`config.mk`:
```
export PLATFORM = ihp-sg13g2
export DESIGN_NAME = hazard_stall_controller_flat
export DESIGN_NICKNAME = d
export VERILOG_FILES = /design/src/rtl/hazard_stall_controller_pkg.sv /design/src/rtl/hazard_stall_controller_if.sv /design/src/rtl/hazard_stall_controller_sat_counter.sv /design/src/rtl/hazard_stall_controller.sv /design/src/flat_wrapper.sv
export SDC_FILE = /design/constraint.sdc
export NUM_CORES = 1
export LEC_CHECK = 0
export CAP_MARGIN = 20
export CORE_AREA = 22 22 85 88
export CTS_BUF_LIST = sg13g2_buf_8
export DETAILED_ROUTE_END_ITERATION = 7
export DIE_AREA = 0 0 107 110
export DONT_BUFFER_PORTS = 1
export MAX_ROUTING_LAYER = Metal4
export PLACE_DENSITY = 0.52
export SYNTH_ARGS = -nofsm -noshare
export SYNTH_HDL_FRONTEND = slang
export SYNTH_SLANG_ARGS = --single-unit
```
`constraint.sdc`:
```
create_clock -name clk -period 1.7 [get_ports clk]
set_input_delay 0.085 -clock clk [delete_from_list [all_inputs] [get_ports clk]]
set_output_delay 0.085 -clock clk [all_outputs]
set_load 0.005 [all_outputs]
```
`src/rtl/hazard_stall_controller_pkg.sv`:
```
`default_nettype none
// ============================================================================
// Module  : hazard_pkg
// Brief   : Shared types and limits for the hazard stall controller.
// Rev     : 1.0
// ============================================================================
package hazard_pkg;

    typedef enum logic [1:0] {
        RUN        = 2'd0,
        LOAD_STALL = 2'd1,
        MEM_WAIT   = 2'd2
    } state_t;

    typedef logic [3:0] cnt_t;

    localparam int c_LOAD_LATENCY_MIN = 1;
    localparam int c_LOAD_LATENCY_MAX = 15;

    // Out-of-range latencies are clamped so the 4-bit counter never wraps.
    function automatic cnt_t load_cnt_init(input int ll);
        int v;
        v = ll;
        if (v < c_LOAD_LATENCY_MIN) v = c_LOAD_LATENCY_MIN;
        if (v > c_LOAD_LATENCY_MAX) v = c_LOAD_LATENCY_MAX;
        return cnt_t'(v - 1);
    endfunction

endpackage
`default_nettype wire

```
`src/rtl/hazard_stall_controller_if.sv`:
```
`default_nettype none
// ============================================================================
// Module  : hazard_stall_controller_if
// Brief   : Hazard events in, pipeline enables/bubbles and statistics out.
// Rev     : 1.0
// ============================================================================
interface hazard_stall_controller_if #(
    parameter int CNT_W = 16
);
    logic             stall_req;
    logic             branch_taken;
    logic             dmem_busy;
    logic             pc_write;
    logic             ifid_write;
    logic             ifid_flush;
    logic             idex_bubble;
    logic             exmem_write;
    logic             stall_active;
    logic [CNT_W-1:0] stat_stall_cnt;
    logic [CNT_W-1:0] stat_flush_cnt;
    logic [CNT_W-1:0] stat_wait_cnt;

    modport master (
        output stall_req, branch_taken, dmem_busy,
        input  pc_write, ifid_write, ifid_flush, idex_bubble, exmem_write,
        input  stall_active, stat_stall_cnt, stat_flush_cnt, stat_wait_cnt
    );

    modport slave (
        input  stall_req, branch_taken, dmem_busy,
        output pc_write, ifid_write, ifid_flush, idex_bubble, exmem_write,
        output stall_active, stat_stall_cnt, stat_flush_cnt, stat_wait_cnt
    );
endinterface
`default_nettype wire

```
`src/rtl/hazard_stall_controller_sat_counter.sv`:
```
`default_nettype none
// ============================================================================
// Module  : sat_counter
// Brief   : W-bit up counter that sticks at all-ones; synchronous clear.
// Rev     : 1.0
// ============================================================================
module sat_counter #(
    parameter int W = 16
) (
    input  wire logic         clk,
    input  wire logic         rst_n,
    input  wire logic         inc,
    output      logic [W-1:0] q
);
    logic [W-1:0] r_q;

    always_ff @(posedge clk) begin
        if (!rst_n) begin
            r_q <= '0;
        end else if (inc && (r_q != {W{1'b1}})) begin
            r_q <= r_q + 1'b1;
        end
    end

    assign q = r_q;
endmodule
`default_nettype wire

```
`src/rtl/hazard_stall_controller.sv`:
```
`default_nettype none
// ============================================================================
// Module  : hazard_stall_controller
// Brief   : Sequences pipeline enables/bubbles for load-use stalls, branch
//           flushes and data-memory waits. Define HAZARD_STATS_EN to build
//           the saturating statistics counters.
// Rev     : 1.0
// ============================================================================
module hazard_stall_controller
    import hazard_pkg::*;
#(
    parameter int LOAD_LATENCY = 1,
    parameter int CNT_W        = 16
) (
    input wire logic              clk,
    input wire logic              rst_n,
    hazard_stall_controller_if.slave bus
);
    localparam cnt_t c_CNT_INIT = load_cnt_init(LOAD_LATENCY);
    localparam bit   c_MULTI    = (LOAD_LATENCY > 1);

    state_t r_state, r_ret_state;
    cnt_t   r_cnt;

    state_t w_eff_state, w_next_state, w_next_ret;
    cnt_t   w_next_cnt;
    logic   w_pc_write, w_ifid_write, w_ifid_flush;
    logic   w_idex_bubble, w_exmem_write, w_stall_active;

    // A falling dmem_busy resumes the saved context in the same cycle.
    assign w_eff_state = ((r_state == MEM_WAIT) && !bus.dmem_busy) ? r_ret_state : r_state;

    always_ff @(posedge clk) begin
        if (!rst_n) begin
            r_state     <= RUN;
            r_ret_state <= RUN;
            r_cnt       <= '0;
        end else begin
            r_state     <= w_next_state;
            r_ret_state <= w_next_ret;
            r_cnt       <= w_next_cnt;
        end
    end

    always_comb begin
        w_pc_write    = 1'b1;
        w_ifid_write  = 1'b1;
        w_ifid_flush  = 1'b0;
        w_idex_bubble = 1'b0;
        w_exmem_write = 1'b1;
        w_next_state  = r_state;
        w_next_ret    = r_ret_state;
        w_next_cnt    = r_cnt;

        if (bus.dmem_busy) begin
            w_pc_write    = 1'b0;
            w_ifid_write  = 1'b0;
            w_exmem_write = 1'b0;
            w_next_state  = MEM_WAIT;
            // Staying in MEM_WAIT keeps the context saved on entry.
            w_next_ret    = (r_state == MEM_WAIT) ? r_ret_state : r_state;
        end else if (bus.branch_taken) begin
            w_ifid_flush  = 1'b1;
            w_idex_bubble = 1'b1;
            w_next_state  = RUN;
            w_next_ret    = RUN;
            w_next_cnt    = '0;
        end else begin
            w_next_ret = RUN;
            case (w_eff_state)
                LOAD_STALL: begin
                    w_pc_write    = 1'b0;
                    w_ifid_write  = 1'b0;
                    w_idex_bubble = 1'b1;
                    if (r_cnt == cnt_t'(1)) begin
                        w_next_state = RUN;
                        w_next_cnt   = '0;
                    end else begin
                        w_next_state = LOAD_STALL;
                        w_next_cnt   = r_cnt - cnt_t'(1);
                    end
                end
                default: begin
                    w_next_state = RUN;
                    w_next_cnt   = '0;
                    if (bus.stall_req) begin
                        w_pc_write    = 1'b0;
                        w_ifid_write  = 1'b0;
                        w_idex_bubble = 1'b1;
                        if (c_MULTI) begin
                            w_next_state = LOAD_STALL;
                            w_next_cnt   = c_CNT_INIT;
                        end
                    end
                end
            endcase
        end

        w_stall_active = (r_state != RUN);

        if (!rst_n) begin
            w_pc_write     = 1'b0;
            w_ifid_write   = 1'b0;
            w_ifid_flush   = 1'b1;
            w_idex_bubble  = 1'b1;
            w_exmem_write  = 1'b0;
            w_stall_active = 1'b0;
        end
    end

    assign bus.pc_write     = w_pc_write;
    assign bus.ifid_write   = w_ifid_write;
    assign bus.ifid_flush   = w_ifid_flush;
    assign bus.idex_bubble  = w_idex_bubble;
    assign bus.exmem_write  = w_exmem_write;
    assign bus.stall_active = w_stall_active;

`ifdef HAZARD_STATS_EN
    logic w_stall_inc, w_flush_inc, w_wait_inc;

    assign w_wait_inc  = rst_n & bus.dmem_busy;
    assign w_flush_inc = rst_n & ~bus.dmem_busy & bus.branch_taken;
    assign w_stall_inc = rst_n & ~bus.dmem_busy & ~bus.branch_taken &
                         (((w_eff_state == RUN) & bus.stall_req) | (w_eff_state == LOAD_STALL));

    sat_counter #(.W(CNT_W)) u_stall_cnt (
        .clk   (clk),
        .rst_n (rst_n),
        .inc   (w_stall_inc),
        .q     (bus.stat_stall_cnt)
    );

    sat_counter #(.W(CNT_W)) u_flush_cnt (
        .clk   (clk),
        .rst_n (rst_n),
        .inc   (w_flush_inc),
        .q     (bus.stat_flush_cnt)
    );

    sat_counter #(.W(CNT_W)) u_wait_cnt (
        .clk   (clk),
        .rst_n (rst_n),
        .inc   (w_wait_inc),
        .q     (bus.stat_wait_cnt)
    );
`else
    assign bus.stat_stall_cnt = '0;
    assign bus.stat_flush_cnt = '0;
    assign bus.stat_wait_cnt  = '0;
`endif

endmodule
`default_nettype wire

```
`src/flat_wrapper.sv`:
```
// flat-port wrapper written by rule: the top's interface ports become plain ports
module hazard_stall_controller_flat import hazard_pkg::*;
#(
    parameter int LOAD_LATENCY = 1,
    parameter int CNT_W        = 16
)
  (clk, rst_n, bus_stall_req, bus_branch_taken, bus_dmem_busy, bus_pc_write, bus_ifid_write, bus_ifid_flush, bus_idex_bubble, bus_exmem_write, bus_stall_active, bus_stat_stall_cnt, bus_stat_flush_cnt, bus_stat_wait_cnt);
  hazard_stall_controller_if #(.CNT_W(CNT_W)) bus_i ();
  input wire logic clk;
  input wire logic rst_n;
  input wire logic [$bits(bus_i.stall_req)-1:0] bus_stall_req;
  input wire logic [$bits(bus_i.branch_taken)-1:0] bus_branch_taken;
  input wire logic [$bits(bus_i.dmem_busy)-1:0] bus_dmem_busy;
  output wire logic [$bits(bus_i.pc_write)-1:0] bus_pc_write;
  output wire logic [$bits(bus_i.ifid_write)-1:0] bus_ifid_write;
  output wire logic [$bits(bus_i.ifid_flush)-1:0] bus_ifid_flush;
  output wire logic [$bits(bus_i.idex_bubble)-1:0] bus_idex_bubble;
  output wire logic [$bits(bus_i.exmem_write)-1:0] bus_exmem_write;
  output wire logic [$bits(bus_i.stall_active)-1:0] bus_stall_active;
  output wire logic [$bits(bus_i.stat_stall_cnt)-1:0] bus_stat_stall_cnt;
  output wire logic [$bits(bus_i.stat_flush_cnt)-1:0] bus_stat_flush_cnt;
  output wire logic [$bits(bus_i.stat_wait_cnt)-1:0] bus_stat_wait_cnt;
  assign bus_i.stall_req = bus_stall_req;
  assign bus_i.branch_taken = bus_branch_taken;
  assign bus_i.dmem_busy = bus_dmem_busy;
  assign bus_pc_write = bus_i.pc_write;
  assign bus_ifid_write = bus_i.ifid_write;
  assign bus_ifid_flush = bus_i.ifid_flush;
  assign bus_idex_bubble = bus_i.idex_bubble;
  assign bus_exmem_write = bus_i.exmem_write;
  assign bus_stall_active = bus_i.stall_active;
  assign bus_stat_stall_cnt = bus_i.stat_stall_cnt;
  assign bus_stat_flush_cnt = bus_i.stat_flush_cnt;
  assign bus_stat_wait_cnt = bus_i.stat_wait_cnt;
  hazard_stall_controller #(.LOAD_LATENCY(LOAD_LATENCY), .CNT_W(CNT_W)) u_core (.clk(clk), .rst_n(rst_n), .bus(bus_i));
endmodule
```
* Yosys cells after proc, flatten, opt, wreduce, memory -nomap -nowiden *
Cells that the tools add are included.

operators by class
  add/subtract/negate cells = 1
  eq/ne operators = 3
  mux-type cells = 24
  bitwise logic cells = 2
  reduce and logical (&&, ||, !) cells = 5

operators with widths
  cell                                               count
  2-to-1 mux 1 bit                                   18
  2-to-1 mux 4 bit                                   3
  2-to-1 mux 2 bit                                   3
  == test 4 x 1 -> 1 bit (second input constant)     1
  OR reduction 4 bit                                 1
  subtractor 4 x 1 -> 4 bit (second input constant)  1
  == test 2 x 1 -> 1 bit (second input constant)     1
  == test 2 bit (second input constant)              1
  NOT 1 bit                                          2
  AND reduction 2 bit                                1
  nonzero test 2 bit                                 1
  logical AND 1 bit                                  1
  zero test 1 bit                                    1

storage, ports and cells
  bits in registers = 8
  input port bits = 5
  output and inout bits = 54

* Logic depth before layout (Yosys ltp) *
Gate-level depths: netlist of run 1.

  word-level depth = 8
  mapped depth = 5
  depth with buffers taken out = 4

* Least setup slack after synthesis of run 1 *
OpenSTA, ideal clock, no wires.

  path kind = reg-to-reg
  start point = register u_core.r_state[0]
  end point = register u_core.r_cnt[3]
  library setup time = 118 ps
  arrival time = 739 ps
  setup slack = 842 ps
  stages on the path, launching flop included = 5
  buffers on the path = 0
  clock period less this slack = 858 ps
  cells stage by stage = dfrbpq_1 > or2_1 > o21ai_1 > and4_1 > mux2_1

between the ends
  word-level cells in the longest chain between the ends = 6

ends and longest elaborated chain
  element                   line                           source
  start, declared           hazard_stall_controller.sv:22  state_t r_state, r_ret_state;
  start signal, assigned    hazard_stall_controller.sv:39  r_state <= w_next_state;
  == test 2 bit             hazard_stall_controller.sv:31  assign w_eff_state = ((r_state == MEM_WAIT) && !bus.dmem_busy) ? r_ret_state : r_state;
  logical AND 1 bit         hazard_stall_controller.sv:31
  2-to-1 mux 2 bit *        hazard_stall_controller.sv:31
  == test 2 x 1 -> 1 bit *  hazard_stall_controller.sv:70  case (w_eff_state)
  2-to-1 mux 4 bit *        hazard_stall_controller.sv:70
  2-to-1 mux 4 bit *        hazard_stall_controller.sv:62  end else if (bus.branch_taken) begin
  end signal, assigned      hazard_stall_controller.sv:41  r_cnt <= w_next_cnt;
  end, declared             hazard_stall_controller.sv:23  cnt_t r_cnt;

Every way passes the cells marked *; elsewhere a longest branch is shown, timed or not.
A chain may end at the register's enable or synchronous reset.

* Worst setup path after layout of run 1 *
Ends and elaborated chain as after synthesis.

==> impl_metrics.py, run 1 <==
metrics = {
    "setup_path": {
        "critPathKind": "flip-flop to flip-flop",
        "critPathMaxFanout": 6,
        "cp.required_ns": 1.70,
        "rrSetupSlack_ns": 0.73,
        "startpoint_type": "flip-flop",
        "endpoint_kind": "flip-flop",
        "reg2reg_depth": 4,
        "r2r-start": "u_core.r_state[0]",
        "crit_arrival_ns": 0.97,
        "r2r-end": "u_core.r_cnt[3]",
    },
    "grt": {
        "grt_usage_pct": 4.58,
        "grt_pass1_vias": 489,
        "grt_pass1_wl_mm": 3.78,
        "grt-ovfl-total": 0,
        "grt_antenna_before_repair": 0,
        "grt_max_degree": 12,
    },
    "power": {
        "power_density_nw_per_um2": 367,
        "leakage_nw": 172,
        "peakVddDrop_mv": 1.14,
        "total_power_mw": 0.468,
    },
    "logic_synthesis": {
        "ys_seq_area_share_pct": 33.3,
        "synth.area.top_cells": "dfrbpq_1, buf_1, o21ai_1",
        "synth_seq_cells": 8,
        "yosys_warnings": 1,
        "synth_area_um2": 1180,
        "synth_cells": 105,
        "post-synth-top-count-cell": "buf_1",
        "synth_top_cell_area_share_pct": 33.3,
        "yosys_most_used_dff": "dfrbpq_1",
        "yosysTopAreaCell": "dfrbpq_1",
        "syn_area_per_cell_um2": 11.2,
        "ys_types": 21,
        "synthTopCellsByCount": "buf_1, dfrbpq_1, inv_1, o21ai_1",
    },
    "floorplan": {
        "die_w_um": 107,
        "die-area_um2": 11800,
        "taps": 0,
        "die_y_um": 110,
        "initial_core_util_pct": 29.1,
        "core_area_um2": 4040,
        "rows": 17,
        "ios": 59,
    },
    "sta": {
        "fin_setup_tns_ns": 0,
        "finalHoldViolations": 0,
        "rsz0062_at_grt": "false",
        "fin_crit_sh_pct": 56.8,
        "finalClockSkew_ns": 0.000577,
        "maxSlewViolCount": 0,
        "fmax_mhz": 1040,
        "setup_viol": 0,
        "setup_ws_ns": 0.735,
        "fin_crit_ns": 0.965,
        "hold_slack_ns": 0.0560,
        "tightest_slew_ns": 0.238,
        "drv_fanout": 0,
        "slew_headroom_pct": 90.5,
    },
    "clock_network": {
        "clockRootBuffer": "buf_8",
        "cts_buffers": 3,
        "post_cts_resized": 0,
        "path_clk_slew_ns": 0.02,
        "cts_tree": "built",
        "holdBufCountCts": 0,
        "clockBufferDepth": 2,
        "cts_setup_buffers": 0,
        "cts.htree.levels": 1,
        "cts_num_sinks": 8,
        "clk_latency_ns": 0.12,
    },
    "cells_and_area": {
        "fin_cells": 112,
        "fin_nets": 119,
        "antenna_cells": 0,
        "syn_to_final_growth_pct": 8.32,
        "fin_util_pct": 31.6,
        "final_area_um2": 1280,
        "layout-drive-gt1-share_pct": 2.68,
    },
    "placement": {
        "gp_congestion": 0.693,
        "place_inst": 109,
        "place_area_um2": 1200,
        "place.port_buffers": 0,
        "hpwl_mm": 2.43,
        "dp_slack_ns": 0.764,
    },
    "worst_hold_path": {
        "holdPathEnd": "u_core.r_cnt[0]",
        "min_from": "rst_n",
        "hold_class": "input port to flip-flop",
        "holdPathStages": 1,
    },
    "routing": {
        "vias": 460,
        "drc_errors": 0,
        "ant_nets": 0,
        "viasPerCell": 4.11,
        "drt-total-wl_mm": 2.72,
        "drt_iter0_markers": 22,
        "post_drt_wl_per_cell_um": 24.3,
        "first_pass_iters": 4,
    },
    "run_status": {
        "outcome": "finished clean",
    },
    "run": {
        "cap_violations": 0,
    },
}
[sequential cells by signal, indices dropped and copies added, names as in the netlist]
signal,cells
u_core.r_state,2
u_core.r_ret_state,2
u_core.r_cnt,4
[area by class of cell]
| cell class | count | area (um2) |
|---|---|---|
| Sequential cell | 8 | 392 |
| Fill cell | 292 | 2770 |
| Tie cell | 56 | 406 |
| Multi-Input combinational cell | 39 | 374 |
| Inverter | 6 | 32.7 |
| Clock buffer | 3 | 70.8 |
[worst max-delay path by stage]
stage / from / to
final: u_core.r_state[0] / u_core.r_cnt[3]
after global routing: u_core.r_state[0] / bus_idex_bubble
after CTS: u_core.r_state[0] / bus_idex_bubble
after detailed placement: u_core.r_state[0] / u_core.r_cnt[3]
after global placement: u_core.r_state[0] / u_core.r_cnt[3]
after floorplan: u_core.r_state[0] / u_core.r_cnt[3]
[where the power goes]
| group | switching (mW) | total [mW] | internal [mW] |
|---|---|---|---|
| clock | 0.0502 | 0.180 | 0.129 |
| combinational | 0.0257 | 0.0307 | 0.00503 |
| sequential | 0.000770 | 0.257 | 0.256 |
| total | 0.0766 | 0.468 | 0.391 |
[worst max-delay path: stages (launching register included)]
cell and delay (ns):
dfrbpq_1 0.21, or2_1 0.12, o21ai_1 0.21, and4_1 0.21
mux2_1 0.10
[placed cells by master (no fill, tap or decap), types with 2 or more instances in the layout]
master,count
dfrbpq_1,8
nand3b_1,2
nor2b_1,2
nand2b_1,2
o21ai_1,6
tiehi,8
nor3_1,5
a21oi_1,4
nand2_1,5
buf_8,3
or2_1,2
inv_1,6
tielo,48
and2_1,2
nor2_1,3
a221oi_1,2
[kinds of logic after synthesis]
logic type,Yosys count,share of synthesized area (%)
buffers and inverters,56,33.7
and+or+nand+nor,25,19.1
AOI/OAI and AO/OA,13,11.1
DFF,8,33.3
other,2,1.23
muxes,1,1.54
[layer usage]
metal   share of wire [%]  wire, um  GRT usage, %  vias up
Metal5                  0         0             -        -
Metal4                2.9        78             0        0
Metal3                 49      1330          5.57       14
Metal2                 48      1310          7.88      192
Metal1                  -         -             -      254
(Power assumes the default switching activity.)
==> inputs of run 2 (changes only) <==
- PLACE_DENSITY: 0.52 -> 0.53
- clock period: 1.7 -> 0.82 ns (I/O delays scaled with it)
==> run 2 against run 1 <==
Compared with the run above: the run now ends with setup timing unresolved; power up 110%; via count up 9.3%; final cell count up 13%; first-iteration DRC count up 27%; worst hold slack worse by 0.046 ns; clock power up 120%; non-clock buffer count up 13; die area unchanged; largest power group unchanged.
==> impl_metrics.py, run 2 (synthesized netlist as in run 1, its figures left out) <==
metrics = {
    "run_status": {
        "outcome": "complete, but fails checks",
        "failed_checks": "setup timing",
    },
    "setup_path": {
        "endpoint_kind": "flip-flop",
        "crit_arrival_ns": 0.90,
        "critPathKind": "flip-flop to flip-flop",
        "critPathMaxFanout": 3,
        "cp.required_ns": 0.83,
        "r2r-end": "u_core.r_cnt[3]",
        "reg2reg_depth": 5,
        "rrSetupSlack_ns": -0.07,
        "r2r-start": "u_core.r_state[0]",
        "startpoint_type": "flip-flop",
        "startpoint": "u_core.r_state[0]",
    },
    "floorplan": {
        "die_y_um": 110,
        "ios": 59,
        "core_area_um2": 4040,
        "taps": 0,
        "rows": 17,
        "die-area_um2": 11800,
        "initial_core_util_pct": 29.1,
        "die_w_um": 107,
    },
    "clock_network": {
        "holdBufCountCts": 0,
        "cts_num_sinks": 8,
        "clockBufferDepth": 2,
        "cts.htree.levels": 1,
        "cts_buffers": 3,
        "clk_latency_ns": 0.12,
        "path_clk_slew_ns": 0.03,
        "cts_tree": "built",
        "clockRootBuffer": "buf_8",
    },
    "placement": {
        "hpwl_mm": 2.51,
        "place_inst": 119,
        "place.port_buffers": 0,
        "gp_congestion": 0.663,
        "dp_slack_ns": -0.00761,
    },
    "cells_and_area": {
        "layout-drive-gt1-share_pct": 6.35,
        "syn_to_final_growth_pct": 17.7,
        "seqCellArea_um2": 396,
        "fin_nets": 132,
        "final_common_cell": "tielo",
        "multi_input_area_um2": 377,
        "layout_common_cells": "tielo, buf_1, tiehi",
        "fin_cells": 126,
        "num-fill-cells": 273,
        "largest_reg_flops": 4,
        "antenna_cells": 0,
        "regMostFlops": "u_core.r_cnt",
        "top_regs": "u_core.r_cnt x4, u_core.r_ret_state x2, u_core.r_state x2",
    },
    "power": {
        "power_switching_share_pct": 17.8,
        "power_density_nw_per_um2": 717,
        "cellInternalPower_mw": 0.817,
        "power_frac_clock_pct": 39.7,
        "pwr-share-comb_pct": 6.6,
        "total_power_mw": 0.994,
        "power_switching_mw": 0.177,
        "peakVddDrop_mv": 4.45,
        "p_seq_share_pct": 53.7,
        "leakage_nw": 168,
    },
    "routing": {
        "drt-total-wl_mm": 2.87,
        "ant_nets": 0,
        "vias": 503,
        "drc_errors": 0,
        "first_pass_iters": 4,
        "post_drt_wl_per_cell_um": 22.8,
        "viasPerCell": 3.99,
        "drt_iter0_markers": 28,
    },
    "run": {
        "cap_violations": 0,
    },
    "grt": {
        "grt_usage_pct": 4.82,
        "grt_antenna_before_repair": 0,
        "grt-ovfl-total": 0,
        "grt_pass1_wl_mm": 4.15,
        "grt_pass1_vias": 546,
        "grt_max_degree": 12,
    },
    "sta": {
        "setup_ws_ns": -0.0694,
        "slew_headroom_pct": 93.5,
        "fin_crit_ns": 0.889,
        "finalHoldViolations": 0,
        "rsz0062_at_grt": "true",
        "setup_viol": 6,
        "tightest_slew_ns": 0.164,
        "fin_setup_tns_ns": -0.194,
        "maxSlewViolCount": 0,
        "fmax_mhz": 1120,
        "finalClockSkew_ns": 0.00224,
        "drv_fanout": 0,
        "fin_crit_sh_pct": 108,
    },
    "worst_hold_path": {
        "hold_class": "input port to flip-flop",
        "min_from": "rst_n",
        "holdPathStages": 1,
        "holdPathEnd": "u_core.r_cnt[0]",
    },
}
## run 2: what timing repair did
item | CTS | global route
resized for setup | 2 | 2
setup buffers | 2 | 1
pin swaps | 3 | 6
hold endpoints to repair | 0 | 0
endpoints found under the setup margin | 7 | 8
## run 2: layer usage
| layer | track usage (%) | vias to the layer above | wire length [um] |
|---|---|---|---|
| Metal4 | 0 | 0 | 41 |
| Metal5 | - | - | 0 |
| Metal1 | - | 281 | - |
| Metal2 | 8.58 | 214 | 1500 |
| Metal3 | 5.64 | 8 | 1330 |
## run 2: worst max path at each step
stage / endpoint
2_1_floorplan: u_core.r_cnt[3]
3_3_place_gp: u_core.r_cnt[3]
6_report: u_core.r_cnt[3]
4_1_cts: u_core.r_cnt[3]
3_5_place_dp: u_core.r_cnt[0]
5_1_grt: u_core.r_cnt[2]
## run 2: critical path: stages, from the launching register on
cell,delay [ns]
dfrbpq_2,0.19
or2_1,0.11
o21ai_1,0.13
buf_2,0.11
and4_1,0.14
mux2_1,0.09
## run 2: power by group through the flow
| stage | combinational [mW] | sequential, mW | clock [mW] |
|---|---|---|---|
| final | 0.0659 | 0.534 | 0.395 |
| after global routing | 0.0823 | 0.534 | 0.419 |
| after CTS | 0.0534 | 0.534 | 0.400 |
| after detailed placement | 0.0531 | 0.537 | 0 |
| after global placement | 0.0530 | 0.537 | 0 |
| after floorplan | 0.0934 | 0.537 | 0 |
## run 2: layout make-up
| class | instances | area share, % |
|---|---|---|
| Tie cell | 56 | 29.3 |
| Sequential cell | 8 | 28.5 |
| Multi-Input combinational cell | 39 | 27.2 |
| Timing Repair Buffer | 13 | 7.07 |
| Clock buffer | 3 | 5.10 |
| Inverter | 6 | 2.36 |
| Clock inverter | 1 | 0.393 |
## run 2: stage by stage
| step | hold WS [ns] | util, % | area (um2) |
|---|---|---|---|
| 4_1_cts | 0.0128 | 34.0 | 1370 |
| 3_3_place_gp | 0.136 | 31.7 | 1280 |
| 6_report | 0.00985 | 34.3 | 1390 |
| 5_1_grt | 0.00984 | 34.3 | 1390 |
| 2_1_floorplan | 0.116 | - | 1570 |
| 3_5_place_dp | 0.139 | 31.7 | 1280 |
